--- src/rtl/otter_hazard_ctrl.sv ---
// otter_hazard_ctrl
// Hazard and forwarding controller for the pipelined OTTER core.
// Chooses EX operand forwarding sources, inserts multi-cycle load-use bubbles through an
// internal stall counter, raises flush on a PC redirect, and keeps saturating stall and
// flush event counters. FWD_EN=0 gives a stall-only build in which every RAW hazard
// between ID and a later stage is resolved by stalling.
//
// Ports:
//   CLK, RST                   clock, synchronous active-high reset
//   rs1_d/rs2_d, rs*_used_d    ID source registers and their use flags
//   rs1_e/rs2_e, rs*_used_e    EX source registers and their use flags
//   rd_e, reg_write_e,
//   mem_read_e                 EX destination, write enable, load flag
//   rd_m/reg_write_m           EX/MEM destination and write enable
//   rd_w/reg_write_w           MEM/WB destination and write enable
//   pc_source                  PC select from EX, nonzero = redirect
//   cnt_clr                    synchronous clear of the event counters
//   fwd_a/fwd_b                00 = regfile, 10 = EX/MEM, 01 = MEM/WB
//   stall, flush               pipeline control
//   stall_count, flush_count   saturating event counters
module otter_hazard_ctrl #(
  parameter int unsigned REG_AW   = 5,
  parameter int unsigned LOAD_LAT = 1,
  parameter int unsigned FWD_EN   = 1,
  parameter int unsigned CNT_W    = 16
) (
  input  logic              CLK,
  input  logic              RST,
  input  logic [REG_AW-1:0] rs1_d,
  input  logic [REG_AW-1:0] rs2_d,
  input  logic              rs1_used_d,
  input  logic              rs2_used_d,
  input  logic [REG_AW-1:0] rs1_e,
  input  logic [REG_AW-1:0] rs2_e,
  input  logic              rs1_used_e,
  input  logic              rs2_used_e,
  input  logic [REG_AW-1:0] rd_e,
  input  logic              reg_write_e,
  input  logic              mem_read_e,
  input  logic [REG_AW-1:0] rd_m,
  input  logic              reg_write_m,
  input  logic [REG_AW-1:0] rd_w,
  input  logic              reg_write_w,
  input  logic [2:0]        pc_source,
  input  logic              cnt_clr,
  output logic [1:0]        fwd_a,
  output logic [1:0]        fwd_b,
  output logic              stall,
  output logic              flush,
  output logic [CNT_W-1:0]  stall_count,
  output logic [CNT_W-1:0]  flush_count
);

  localparam int unsigned SCNT_W = $clog2(8);
  // Counter reload values are "cycles - 1": the detect cycle itself is the first bubble.
  localparam logic [SCNT_W-1:0] LoadLen = SCNT_W'(LOAD_LAT - 1);
  localparam logic [SCNT_W-1:0] ExLen   = SCNT_W'(2);
  localparam logic [SCNT_W-1:0] MemLen  = SCNT_W'(1);
  localparam logic [SCNT_W-1:0] WbLen   = SCNT_W'(0);

  logic [SCNT_W-1:0] scnt_q, scnt_d;
  logic [CNT_W-1:0]  stall_count_q, flush_count_q;

  logic              ex_hit, m_hit, w_hit, load_use;
  logic              detect, detect_q, flush_raw;
  logic [SCNT_W-1:0] len;

  // ID-stage RAW match against a writing destination; x0 never matches.
  function automatic logic id_match(input logic [REG_AW-1:0] rd, input logic we,
                                    input logic [REG_AW-1:0] s1, input logic u1,
                                    input logic [REG_AW-1:0] s2, input logic u2);
    return we && (rd != '0) && ((u1 && (s1 == rd)) || (u2 && (s2 == rd)));
  endfunction

  // EX operand source select; EX/MEM wins over MEM/WB.
  function automatic logic [1:0] fwd_sel(input logic [REG_AW-1:0] rs, input logic used,
                                         input logic [REG_AW-1:0] rdm, input logic wem,
                                         input logic [REG_AW-1:0] rdw, input logic wew);
    if (used && wem && (rdm != '0) && (rs == rdm)) begin
      return 2'b10;
    end else if (used && wew && (rdw != '0) && (rs == rdw)) begin
      return 2'b01;
    end
    return 2'b00;
  endfunction

  always_comb begin
    ex_hit   = id_match(rd_e, reg_write_e, rs1_d, rs1_used_d, rs2_d, rs2_used_d);
    m_hit    = id_match(rd_m, reg_write_m, rs1_d, rs1_used_d, rs2_d, rs2_used_d);
    w_hit    = id_match(rd_w, reg_write_w, rs1_d, rs1_used_d, rs2_d, rs2_used_d);
    load_use = mem_read_e && ex_hit;

    detect = load_use;
    len    = LoadLen;
    if (FWD_EN == 0) begin
      // Without forwarding the bubble must cover the producer's distance to writeback;
      // the closest producer dictates the longest wait.
      detect = load_use || ex_hit || m_hit || w_hit;
      len    = WbLen;
      if (m_hit)  len = MemLen;
      if (ex_hit) len = ExLen;
      if (load_use && (LoadLen > len)) len = LoadLen;
    end
  end

  always_comb begin
    flush_raw = (pc_source != 3'b000);
    detect_q  = detect && (scnt_q == '0);

    flush = !RST && flush_raw;
    stall = !RST && !flush_raw && (detect_q || (scnt_q != '0));

    fwd_a = 2'b00;
    fwd_b = 2'b00;
    if ((FWD_EN != 0) && !RST) begin
      fwd_a = fwd_sel(rs1_e, rs1_used_e, rd_m, reg_write_m, rd_w, reg_write_w);
      fwd_b = fwd_sel(rs2_e, rs2_used_e, rd_m, reg_write_m, rd_w, reg_write_w);
    end

    scnt_d = scnt_q;
    if (flush_raw) begin
      scnt_d = '0;
    end else if (detect_q) begin
      scnt_d = len;
    end else if (scnt_q != '0) begin
      scnt_d = scnt_q - SCNT_W'(1);
    end
  end

  always_ff @(posedge CLK) begin
    if (RST) begin
      scnt_q        <= '0;
      stall_count_q <= '0;
      flush_count_q <= '0;
    end else begin
      scnt_q <= scnt_d;
      if (cnt_clr) begin
        stall_count_q <= '0;
        flush_count_q <= '0;
      end else begin
        if (stall && (stall_count_q != '1)) stall_count_q <= stall_count_q + CNT_W'(1);
        if (flush && (flush_count_q != '1)) flush_count_q <= flush_count_q + CNT_W'(1);
      end
    end
  end

  assign stall_count = stall_count_q;
  assign flush_count = flush_count_q;

endmodule

--- config.mk ---
export PLATFORM = ihp-sg13g2
export DESIGN_NAME = otter_hazard_ctrl
export DESIGN_NICKNAME = d
export VERILOG_FILES = /design/src/rtl/otter_hazard_ctrl.sv
export SDC_FILE = /design/constraint.sdc
export NUM_CORES = 1
export LEC_CHECK = 0
export ABC_AREA = 0
export BUFFER_PORTS_ARGS = -buffer_cell sg13g2_buf_2
export CAP_MARGIN = 30
export CELL_PAD_IN_SITES_DETAIL_PLACEMENT = 0
export CELL_PAD_IN_SITES_GLOBAL_PLACEMENT = 1
export CORE_MARGIN = 17
export CORE_UTILIZATION = 43
export CTS_CLUSTER_DIAMETER = 50
export DETAILED_ROUTE_END_ITERATION = 6
export PLACE_DENSITY_LB_ADDON = 0.1
export SLEW_MARGIN = 20
export SYNTH_ARGS = -nofsm -noshare
export SYNTH_HDL_FRONTEND = slang
export SYNTH_SLANG_ARGS = --single-unit
--- constraint.sdc ---
create_clock -name CLK -period 2.8 [get_ports CLK]
set_input_delay 0 -clock CLK [delete_from_list [all_inputs] [get_ports CLK]]
set_output_delay 0 -clock CLK [all_outputs]
set_load 0.005 [all_outputs]
* Word level (Yosys, flattened, before mapping) *
Cells that the tools add are included.

word-level totals
  memories kept = 0
  memory bits (writable) = 0
  ROM bits = 0
  bits in registers = 35
  output and inout bits = 38
  bits in latches = 0

operators by class
  reductions and logical operators = 35
  shift operators = 0
  $add $sub $neg = 3
  $mul = 0
  muxes and demuxes = 14
  equal/unequal tests = 8
  magnitude comparators = 0
  bitwise operators = 0
  div/mod/pow operators = 0

operators with widths
  cell                                               number
  adder 16 x 1 -> 16 bit (second input constant)     2
  != test 16 bit (second input constant)             2
  equality test 5 bit                                6
  logical AND 1 bit                                  23
  two-way mux 2 bit                                  8
  nonzero test 5 bit                                 3
  two-way mux 1 bit                                  6
  nonzero test 3 bit                                 2
  logical NOT 3 bit                                  1
  OR reduction 3 bit                                 1
  subtractor 3 x 1 -> 3 bit (second input constant)  1
  logical NOT 1 bit                                  2
  logical OR 1 bit                                   2
  OR reduction 2 bit                                 1

* Longest topological paths before layout *
Gate-level depths: netlist of the first run.

  depth after elaboration = 9
  gate-level depth with buffers = 7

* Worst setup path after synthesis of the first run *
OpenSTA, ideal clock, no wires.

  path type = reg2reg
  start point = reg flush_count_q[1] (netlist: flush_count[1])
  end point = reg flush_count_q[14] (netlist: flush_count[14])
  period minus slack after synthesis = 1171 ps
  data arrival time = 1049 ps
  library setup time = 122 ps
  setup slack = 1629 ps
  cell stages (with the launch flop) = 8
  cell sequence = dfrbpq_1 > nand4_1 > nor4_2 > nor2b_1 > buf_4 > nand4_1 > xor2_1 > nor2_1

on the way
  longest elaborated chain between the ends = 2

ends and longest elaborated chain
  item                                                                            RTL line  text
  from (decl)                                                                     62        logic [CNT_W-1:0] stall_count_q, flush_count_q;
  from (signal assigned)                                                          142       if (flush && (flush_count_q != '1)) flush_count_q <= flush_count_q + CNT_W'(1);
  parallel branches: the longest is 2 deep, another holds adder 16 x 1 -> 16 bit  n/a

Several ways; the timed one is not identified.
A chain may end at the register's enable or synchronous reset.

* Worst setup path in the final report of the first run *
  start point = reg flush_count_q[1] (netlist: flush_count[1])
  end point = reg flush_count_q[13] (netlist: flush_count[13])

The elaborated chain is that of the path after synthesis.

==> results of run 1 <==
power groups by stage:
stage	logic, mW	clock network, mW	registers (mW)
6_report	0.0803	0.244	0.676
5_1_grt	0.0892	0.275	0.675
4_1_cts	0.0803	0.252	0.676
3_5_place_dp	0.0801	0	0.685
3_3_place_gp	0.0780	0	0.685
2_1_floorplan	0.0402	0	0.685
area by class of cell:
| class | instances | area [um2] |
|---|---|---|
| Fill cell | 526 | 3920 |
| Multi-Input combinational cell | 199 | 2210 |
| Sequential cell | 35 | 1710 |
| Timing Repair Buffer | 93 | 831 |
| Tie cell | 35 | 254 |
| Clock buffer | 9 | 131 |
| Inverter | 14 | 76.2 |
| Clock inverter | 5 | 27.2 |
worst max-delay path, cell delays in order, from the launching register on:
cell	delay (ps)
dfrbpq_1	230
nand4_1	230
nor4_2	150
nor2b_1	230
buf_1	190
nand3_1	120
xor2_1	110
nor2_1	50
cell usage in the layout (no fill, tap or decap), drive strengths merged, types with 3 or more instances in the layout:
master,netlist,layout
buf,6,102
dfrbpq,35,35
tiehi,1,35
xor2,32,32
nor2,29,29
inv,14,19
nand3,17,17
xnor2,15,15
a21oi,13,13
nor3,13,13
and2,11,11
o21ai,10,10
nand2,9,9
nor4,9,9
nand4,8,8
or3,5,5
and4,4,4
and3,4,4
or2,3,3
a21o,3,3
nand2b,3,3
per-layer routing:
metal	global-route usage	wire length [um]	vias to the layer above	part of all wire
Metal3	0.0963	3390	16	0.41
Metal2	0.185	4880	818	0.58
Metal5	0	0	-	0
Metal4	0	69	0	0.0083
Metal1	-	-	1145	-
sequential cells by signal (all words and copies together) (netlist names):
signal       cells
scnt_q           3
flush_count     16
stall_count     16
how the worst min path moves through the flow:
stage / start / end / slack (ps) / depth (start not counted)
2_1_floorplan: RST / fwd_a[1] / 30 / 1
3_3_place_gp: rs1_used_e / fwd_a[0] / 210 / 4
3_5_place_dp: rs1_used_e / fwd_a[0] / 200 / 4
4_1_cts: pc_source[2] / scnt_q[1]$_SDFFE_PP0P_ / 30 / 4
5_1_grt: pc_source[2] / scnt_q[1]$_SDFFE_PP0P_ / 40 / 4
6_report: pc_source[2] / scnt_q[1]$_SDFFE_PP0P_ / 30 / 4
cell families after synthesis:
| logic type | synth area share |
|---|---|
| muxes | 0.00890 |
| and+or+nand+nor | 0.296 |
| AOI/OAI and AO/OA | 0.0703 |
| other | 0.00178 |
| DFF | 0.421 |
| xor gates and xnor gates | 0.167 |
| buffers and inverters | 0.0347 |
metrics by stage:
stage               area, um2  cells  power [mW]  setup WS, ps  hold WS, ps
floorplan                4320    289       0.725          1630         28.8
global placement         5090    376       0.763          1350          205
detailed placement       5090    376       0.765          1380          204
CTS                      5250    390        1.01          1360         27.2
global route             5250    390        1.04          1250         37.9
finish                   5250    390        1.00          1370         32.5
==> out/results.txt, run 1 <==
drt pass-1 iters: 4
crit path capture type: register
routed vias/inst: 5.07
initial antenna violation count: 0
CTS H-tree depth: 3
Initial DRC Count: 112
vias in the first global route: 2010
Net Switching: 0.162 mW
routed len/inst: 21.4 um
core area: 0.00916 mm2
number of gates resized after cts: 0
Worst Setup SP: flush_count[1]$_SDFFE_PP0P_
Flop pwr share: 0.676
area leader, netlist: dfrbpq_1
Tightest Hold Check Type: in2reg
first-pass GRT wire length: 13000 um
Worst R2R Setup Slack: 1370 ps
Finish-stage setup viols: 0
switching part of the total power: 0.162
VDD IR max: 0.00139 V
Setup Fix Bufs, Post-CTS: 0
diodes inserted: 0
yosys warns: 1
DRC Markers: 0
power share of the combinational group: 0.080
Buffers on Ports: 86
Hold Buf Count CTS: 0
Min Clock Period, post-route: 1430 ps
total CTS buffers: 9
Die H: 131 um
die width: 131 um
TritonCTS clock tree: built
unrepaired setup endpoints after global routing: false
Internal: 0.839 mW
synth top area cells: dfrbpq_1 (42%), xor2_1 (11%), xnor2_1 (5.3%), nor2_1 (5.2%), nand3_1 (3.8%)
Worst-Skew Late Latency: 220 ps
average cell area after synthesis: 16.0 um2
proportion of power drawn by the clock network: 0.244
setup TNS: 0 ps
dominant synthesized flop cell: dfrbpq_1
Total Routed Length: 8340 um
f_max: 699 MHz
CTS Root Cell: buf_4
Least-Margin Pin Slew: 268 ps
Final period util: 0.511
Tot GR Track Use: 0.0674
P per Cell Area: 191 mW/mm2
routed via count: 1979
hold violation total from the final report: 0
Worst R2R Start: flush_count[1]$_SDFFE_PP0P_
Clock Path Buffers: 2
layout overhead on the synthesized area: 28.7%
Post-Syn Area: 0.00408 mm2
Synth cell types: 33
R2R cell count: 7
most frequent cell after synthesis: dfrbpq_1
worst setup path endpoint: flush_count[13]$_SDFFE_PP0P_
required time worst endpoint: 2900 ps
Setup crit start kind: register
max-fanout violation count: 0
Tapcells: 0
nets: 436
post-route ant nets: 0
Rows: 25
outcome: finished clean
Clock Skews: 4.42 ps
Pins Over Slew Limit: 0
Sink Count: 35
largest net degree at the start of global routing: 9
sequential area share after synthesis: 0.421
r2r endpoint: flush_count[13]$_SDFFE_PP0P_
worst setup path class: reg2reg
Max-cap violations: 0
synthesized flop and latch total: 35
post-synth top area share: 0.421
starting density of the core: 0.445
GRT overflow: 0
Syn Inst Count: 255
Worst Path Arrival: 1530 ps
io pins: 87
CP Max Fanout: 6
hpwl dp: 7040 um
Commonest cells post-synth: dfrbpq_1 (35), xor2_1 (32), nor2_1 (29)
fin util: 0.572
Leak Pwr: 263 nW
layout cell share with drive strength beyond 1: 0.269
Rel. slew slack: 0.893
RePlAce Congestion: 0.502
die area: 0.0173 mm2
Worst-path clk slew: 40 ps
Power figures use the tool's default switching activity.
==> run 2: changes to the inputs <==
--- a/config.mk
+++ b/config.mk
@@ -11,7 +11,7 @@
 export CELL_PAD_IN_SITES_DETAIL_PLACEMENT = 0
 export CELL_PAD_IN_SITES_GLOBAL_PLACEMENT = 1
 export CORE_MARGIN = 17
-export CORE_UTILIZATION = 43
+export CORE_UTILIZATION = 40
 export CTS_CLUSTER_DIAMETER = 50
 export DETAILED_ROUTE_END_ITERATION = 6
 export PLACE_DENSITY_LB_ADDON = 0.1
==> constraint.sdc (replaced) <==
create_clock -name CLK -period 1.47 [get_ports CLK]
set_input_delay 0 -clock CLK [delete_from_list [all_inputs] [get_ports CLK]]
set_output_delay 0 -clock CLK [all_outputs]
set_load 0.005 [all_outputs]
==> out/results.txt, run 2 (same netlist as run 1, synthesis figures left out) <==
Rows: 26 (+4.0%)
dpl cell area: 0.00515 mm2 (+1.2%)
routed via count: 2075 (+4.9%)
f_max: 734 MHz (+5.0%)
CP Max Fanout: 8 (+2)
hold violation total from the final report: 0 (unchanged)
Min Clock Period, post-route: 1360 ps (-68.0 ps)
worst setup path endpoint: stall_count[6]$_SDFFE_PP0P_
WL Metal3: 3680 um (+8.5%)
crit path capture type: register
post-route ant nets: 0 (unchanged)
Tot GR Track Use: 0.0641 (-0.00332)
layout cell share with drive strength beyond 1: 0.271 (+0.00145)
core area: 0.00986 mm2 (+7.6%)
Tapcells: 0 (unchanged)
Final Cell Area: 0.00532 mm2 (+1.4%)
switching part of the total power: 0.161 (-0.00125)
Metal4 wire length: 126 um (+83%)
Worst-Skew Late Latency: 220 ps (about the same)
Worst Setup SP: stall_count[11]$_SDFFE_PP0P_
routed vias/inst: 5.20 (+2.5%)
initial antenna violation count: 0 (unchanged)
Max-cap violations: 0 (unchanged)
VDD IR max: 0.00206 V (+49%)
Die H: 135 um (+2.7%)
power share of the combinational group: 0.081 (about the same)
first-pass GRT wire length: 13200 um (+1.1%)
diodes inserted: 0 (unchanged)
Least-Margin Pin Slew: 271 ps (+2.80 ps)
Final period util: 0.927 (+0.416)
io pins: 87 (unchanged)
layout overhead on the synthesized area: 30.5%
Initial DRC Count: 145 (+29%)
Pwr Total: 1.90 mW (+90%)
Pins Over Slew Limit: 0 (unchanged)
nets: 445 (+2.1%)
proportion of power drawn by the clock network: 0.243 (about the same)
GRT overflow: 0 (unchanged)
P per Cell Area: 358 mW/mm2 (+88%)
total CTS buffers: 9 (unchanged)
setup TNS: 0 ps (unchanged)
TritonCTS clock tree: built
most common cell after layout, fill and taps aside: buf_2
Worst R2R Start: stall_count[11]$_SDFFE_PP0P_
Buffers on Ports: 86 (unchanged)
hold slack: 41.0 ps (+8.53 ps)
pre-CTS WS: 121 ps (-1260 ps)
required time worst endpoint: 1550 ps (-1350 ps)
RePlAce Congestion: 0.487 (-3.1%)
outcome: finished clean
CTS H-tree depth: 3 (unchanged)
r2r endpoint: stall_count[6]$_SDFFE_PP0P_
Clock Skews: 4.55 ps (+0.125 ps)
Leak Pwr: 301 nW (+15%)
Tightest Hold Check Type: in2reg
worst setup path class: reg2reg
Rel. slew slack: 0.892 (-0.00112)
drt pass-1 iters: 5 (+1)
vias in the first global route: 2196 (+9.3%)
R2R cell count: 7 (unchanged)
Worst-path clk slew: 40 ps (about the same)
Clock Path Buffers: 2 (unchanged)
Total Routed Length: 8250 um (-1.0%)
final setup margin: 107 ps (-1260 ps)
Worst Path Arrival: 1450 ps (-80 ps)
most frequent cells in the layout: buf_2 (88), dfrbpq_1 (35), tiehi (35)
Metal2 wire length: 4450 um (-8.9%)
Internal: 1.60 mW (+91%)
Worst R2R Setup Slack: 110 ps (-1260 ps)
final cell count without fillers: 399 (+2.3%)
starting density of the core: 0.413 (-0.0314)
hpwl dp: 6940 um (-1.4%)
die area: 0.0182 mm2 (+5.5%)
largest net degree at the start of global routing: 9 (unchanged)
Finish-stage setup viols: 0 (unchanged)
routed len/inst: 20.7 um (-3.3%)
Setup crit start kind: register
Sink Count: 35 (unchanged)
fin util: 0.539 (-0.0331)
max-fanout violation count: 0 (unchanged)
CTS Root Cell: buf_4
Flop pwr share: 0.676 (about the same)
Net Switching: 0.306 mW (+89%)
Inst Count DP: 384 (+2.1%)
DRC Markers: 0 (unchanged)
die width: 135 um (+2.7%)
run 2: metal layers:
metal / vias up / global-route usage / share of wire
Metal5: - / 0 / 0
Metal4: 0 / 0 / 0.015
Metal3: 25 / 0.102 / 0.45
Metal2: 893 / 0.161 / 0.54
Metal1: 1157 / - / -
run 2: power by group through the flow:
| stage | clock [mW] | combinational (mW) | sequential, mW |
|---|---|---|---|
| floorplan | 0 | 0.0765 | 1.30 |
| global placement | 0 | 0.151 | 1.30 |
| detailed placement | 0 | 0.153 | 1.30 |
| CTS | 0.479 | 0.153 | 1.29 |
| global route | 0.516 | 0.171 | 1.29 |
| finish | 0.462 | 0.154 | 1.29 |
run 2: worst min path at each step:
stage | to | slack (ps) | from | cells after the start
finish | stall_count[0]$_SDFFE_PP0P_ | 40 | cnt_clr | 3
global route | stall_count[0]$_SDFFE_PP0P_ | 40 | cnt_clr | 3
CTS | stall_count[0]$_SDFFE_PP0P_ | 30 | cnt_clr | 3
detailed placement | fwd_a[0] | 210 | rs1_used_e | 4
global placement | fwd_a[0] | 210 | rs1_used_e | 4
floorplan | fwd_a[1] | 30 | RST | 1
run 2: critical path, stage by stage, from the launching register on:
cell	delay [ps]
dfrbpq_1	220
and4_1	130
and4_1	110
a221oi_1	230
nand2b_2	160
buf_2	150
or3_1	150
a21oi_1	80
run 2: timing repair:
item | CTS | global route
hold buffers | 0 | 0
setup endpoints to repair | 0 | 2
resized for setup | 0 | 1
setup buffers | 0 | 1
run 2: final cells by class:
class	instances	area, um2
fill	586	4540
multi-input combinational	199	2220
sequential	35	1710
timing repair buffer	102	900
tie	35	254
clock buffer	9	131
inverter	14	76.2
clock inverter	5	27.2
==> run 3: changes to the inputs <==
--- a/config.mk
+++ b/config.mk
@@ -14,7 +14,7 @@
 export CORE_UTILIZATION = 40
 export CTS_CLUSTER_DIAMETER = 50
 export DETAILED_ROUTE_END_ITERATION = 6
-export PLACE_DENSITY_LB_ADDON = 0.1
+export PLACE_DENSITY = 0.86
 export SLEW_MARGIN = 20
 export SYNTH_ARGS = -nofsm -noshare
 export SYNTH_HDL_FRONTEND = slang
==> out/results.txt, run 3 (same netlist as run 1, synthesis figures left out) <==
outcome: finished clean
die width: 135 um (unchanged)
Rel. slew slack: 0.913 (+0.0212)
Final period util: 0.909 (-0.0182)
dpl cell area: 0.00512 mm2 (-0.60%)
total CTS buffers: 9 (unchanged)
post-route ant nets: 0 (unchanged)
RePlAce Congestion: 0.476 (-2.2%)
core area: 0.00986 mm2 (unchanged)
Max-cap violations: 0 (unchanged)
routed vias/inst: 5.18 (-0.45%)
first-pass GRT wire length: 13100 um (-0.71%)
most frequent cells in the layout: buf_2 (88), dfrbpq_1 (35), tiehi (35)
nets: 441 (-0.90%)
P per Cell Area: 361 mW/mm2 (+0.88%)
layout overhead on the synthesized area: 29.7%
Clock Skews: 6.42 ps (+1.87 ps)
Multi-input gate area: 0.00221 mm2 (-0.16%)
Final Cell Area: 0.00529 mm2 (-0.61%)
DRC Markers: 0 (unchanged)
Tightest Hold Check Type: in2reg
TritonCTS clock tree: built
largest net degree at the start of global routing: 9 (unchanged)
most common cell after layout, fill and taps aside: buf_2
diodes inserted: 0 (unchanged)
Hold Buf Count CTS: 0 (unchanged)
drt pass-1 iters: 4 (-1)
Metal4 wire length: 10 um (-92%)
WL Metal3: 3460 um (-6.0%)
Setup crit start kind: register
CTS Root Cell: buf_4
setup TNS: 0 ps (unchanged)
crit path capture type: register
Least-Margin Pin Slew: 218 ps (-53.2 ps)
hpwl dp: 7070 um (+1.8%)
f_max: 749 MHz (+2.0%)
Total Routed Length: 8500 um (+3.0%)
starting density of the core: 0.413 (unchanged)
Tapcells: 0 (unchanged)
CP Max Fanout: 8 (unchanged)
io pins: 87 (unchanged)
Die H: 135 um (unchanged)
fin util: 0.536 (-0.00331)
Sequential cell area: 0.00171 mm2 (unchanged)
Clock Path Buffers: 2 (unchanged)
Worst Path Arrival: 1440 ps (about the same)
Worst-path clk slew: 40 ps (about the same)
Tot GR Track Use: 0.0645 (+0.000339)
Leak Pwr: 304 nW (+0.87%)
GRT overflow: 0 (unchanged)
initial antenna violation count: 0 (unchanged)
Min Clock Period, post-route: 1340 ps (-26.8 ps)
required time worst endpoint: 1570 ps (+20 ps)
hold violation total from the final report: 0 (unchanged)
vias in the first global route: 2130 (-3.0%)
layout cell share with drive strength beyond 1: 0.271 (about the same)
VDD IR max: 0.00434 V (+110%)
Initial DRC Count: 70 (-52%)
CTS H-tree depth: 3 (unchanged)
die area: 0.0182 mm2 (unchanged)
max-fanout violation count: 0 (unchanged)
Rows: 26 (unchanged)
Finish-stage setup viols: 0 (unchanged)
routed via count: 2045 (-1.4%)
Worst-Skew Late Latency: 220 ps (about the same)
routed len/inst: 21.5 um (+4.0%)
filler cell count: 590 (+0.68%)
Sink Count: 35 (unchanged)
worst setup path class: reg2reg
Pins Over Slew Limit: 0 (unchanged)
Metal2 wire length: 5030 um (+13%)
Buffers on Ports: 86 (unchanged)
==> run 3: cell types whose count changed in the layout (fill, tap and decap cells not counted), sizes merged <==
cell	change
buf	-4
==> run 3: path summary, 6_finish.rpt <==
check	start	to	slack (ps)	cells after the start
setup / recovery	flush_count[1]$_SDFFE_PP0P_	flush_count[11]$_SDFFE_PP0P_	130	7
hold / removal	cnt_clr	stall_count[3]$_SDFFE_PP0P_	20	3
setup reg to reg	flush_count[1]$_SDFFE_PP0P_	flush_count[11]$_SDFFE_PP0P_	130	7
hold reg to reg	scnt_q[2]$_SDFFE_PP0P_	scnt_q[2]$_SDFFE_PP0P_	290	2
==> run 3: per-layer routing <==
metal,vias up,track usage,part of all wire
Metal2,886,0.166,0.59
Metal3,8,0.0998,0.41
Metal4,0,0,0.0012
Metal5,-,0,0
Metal1,1151,-,-
==> run 3: where the power goes <==
group | switching [mW] | internal [mW]
logic | 0.0773 | 0.0756
clock network | 0.234 | 0.234
registers | 0.00108 | 1.29
total | 0.312 | 1.60
==> run 3: through the flow <==
step                total power, mW  hold WS, ps  cells  setup slack [ps]
floorplan                      1.38         28.8    289               299
global placement               1.45          208    380               113
detailed placement             1.46          201    380              72.1
CTS                            1.92         5.64    394              51.0
global route                   1.98         3.72    395             -6.50
finish                         1.91         16.1    395               134
==> run 3: worst max-delay path, cell delays in order (launching register included) <==
cell,delay (ps)
dfrbpq_1,230
nand4_1,180
nor4_2,140
nor2b_1,180
buf_2,150
nand4_1,150
xor2_1,120
nor2_1,60
==> run 3: what timing repair did <==
action,in CTS,in global routing
setup buffers,0,1
setup endpoints to repair,0,5
resized for setup,0,1
==> run 3: area by class of cell <==
class,count,share of cell area
tie cells,35,0.0481
clock buffers,9,0.0247
repair buffers,98,0.165
clock inverters,5,0.00515
inverters,14,0.0144
flip-flops and latches,35,0.324
multi-input cells,199,0.418
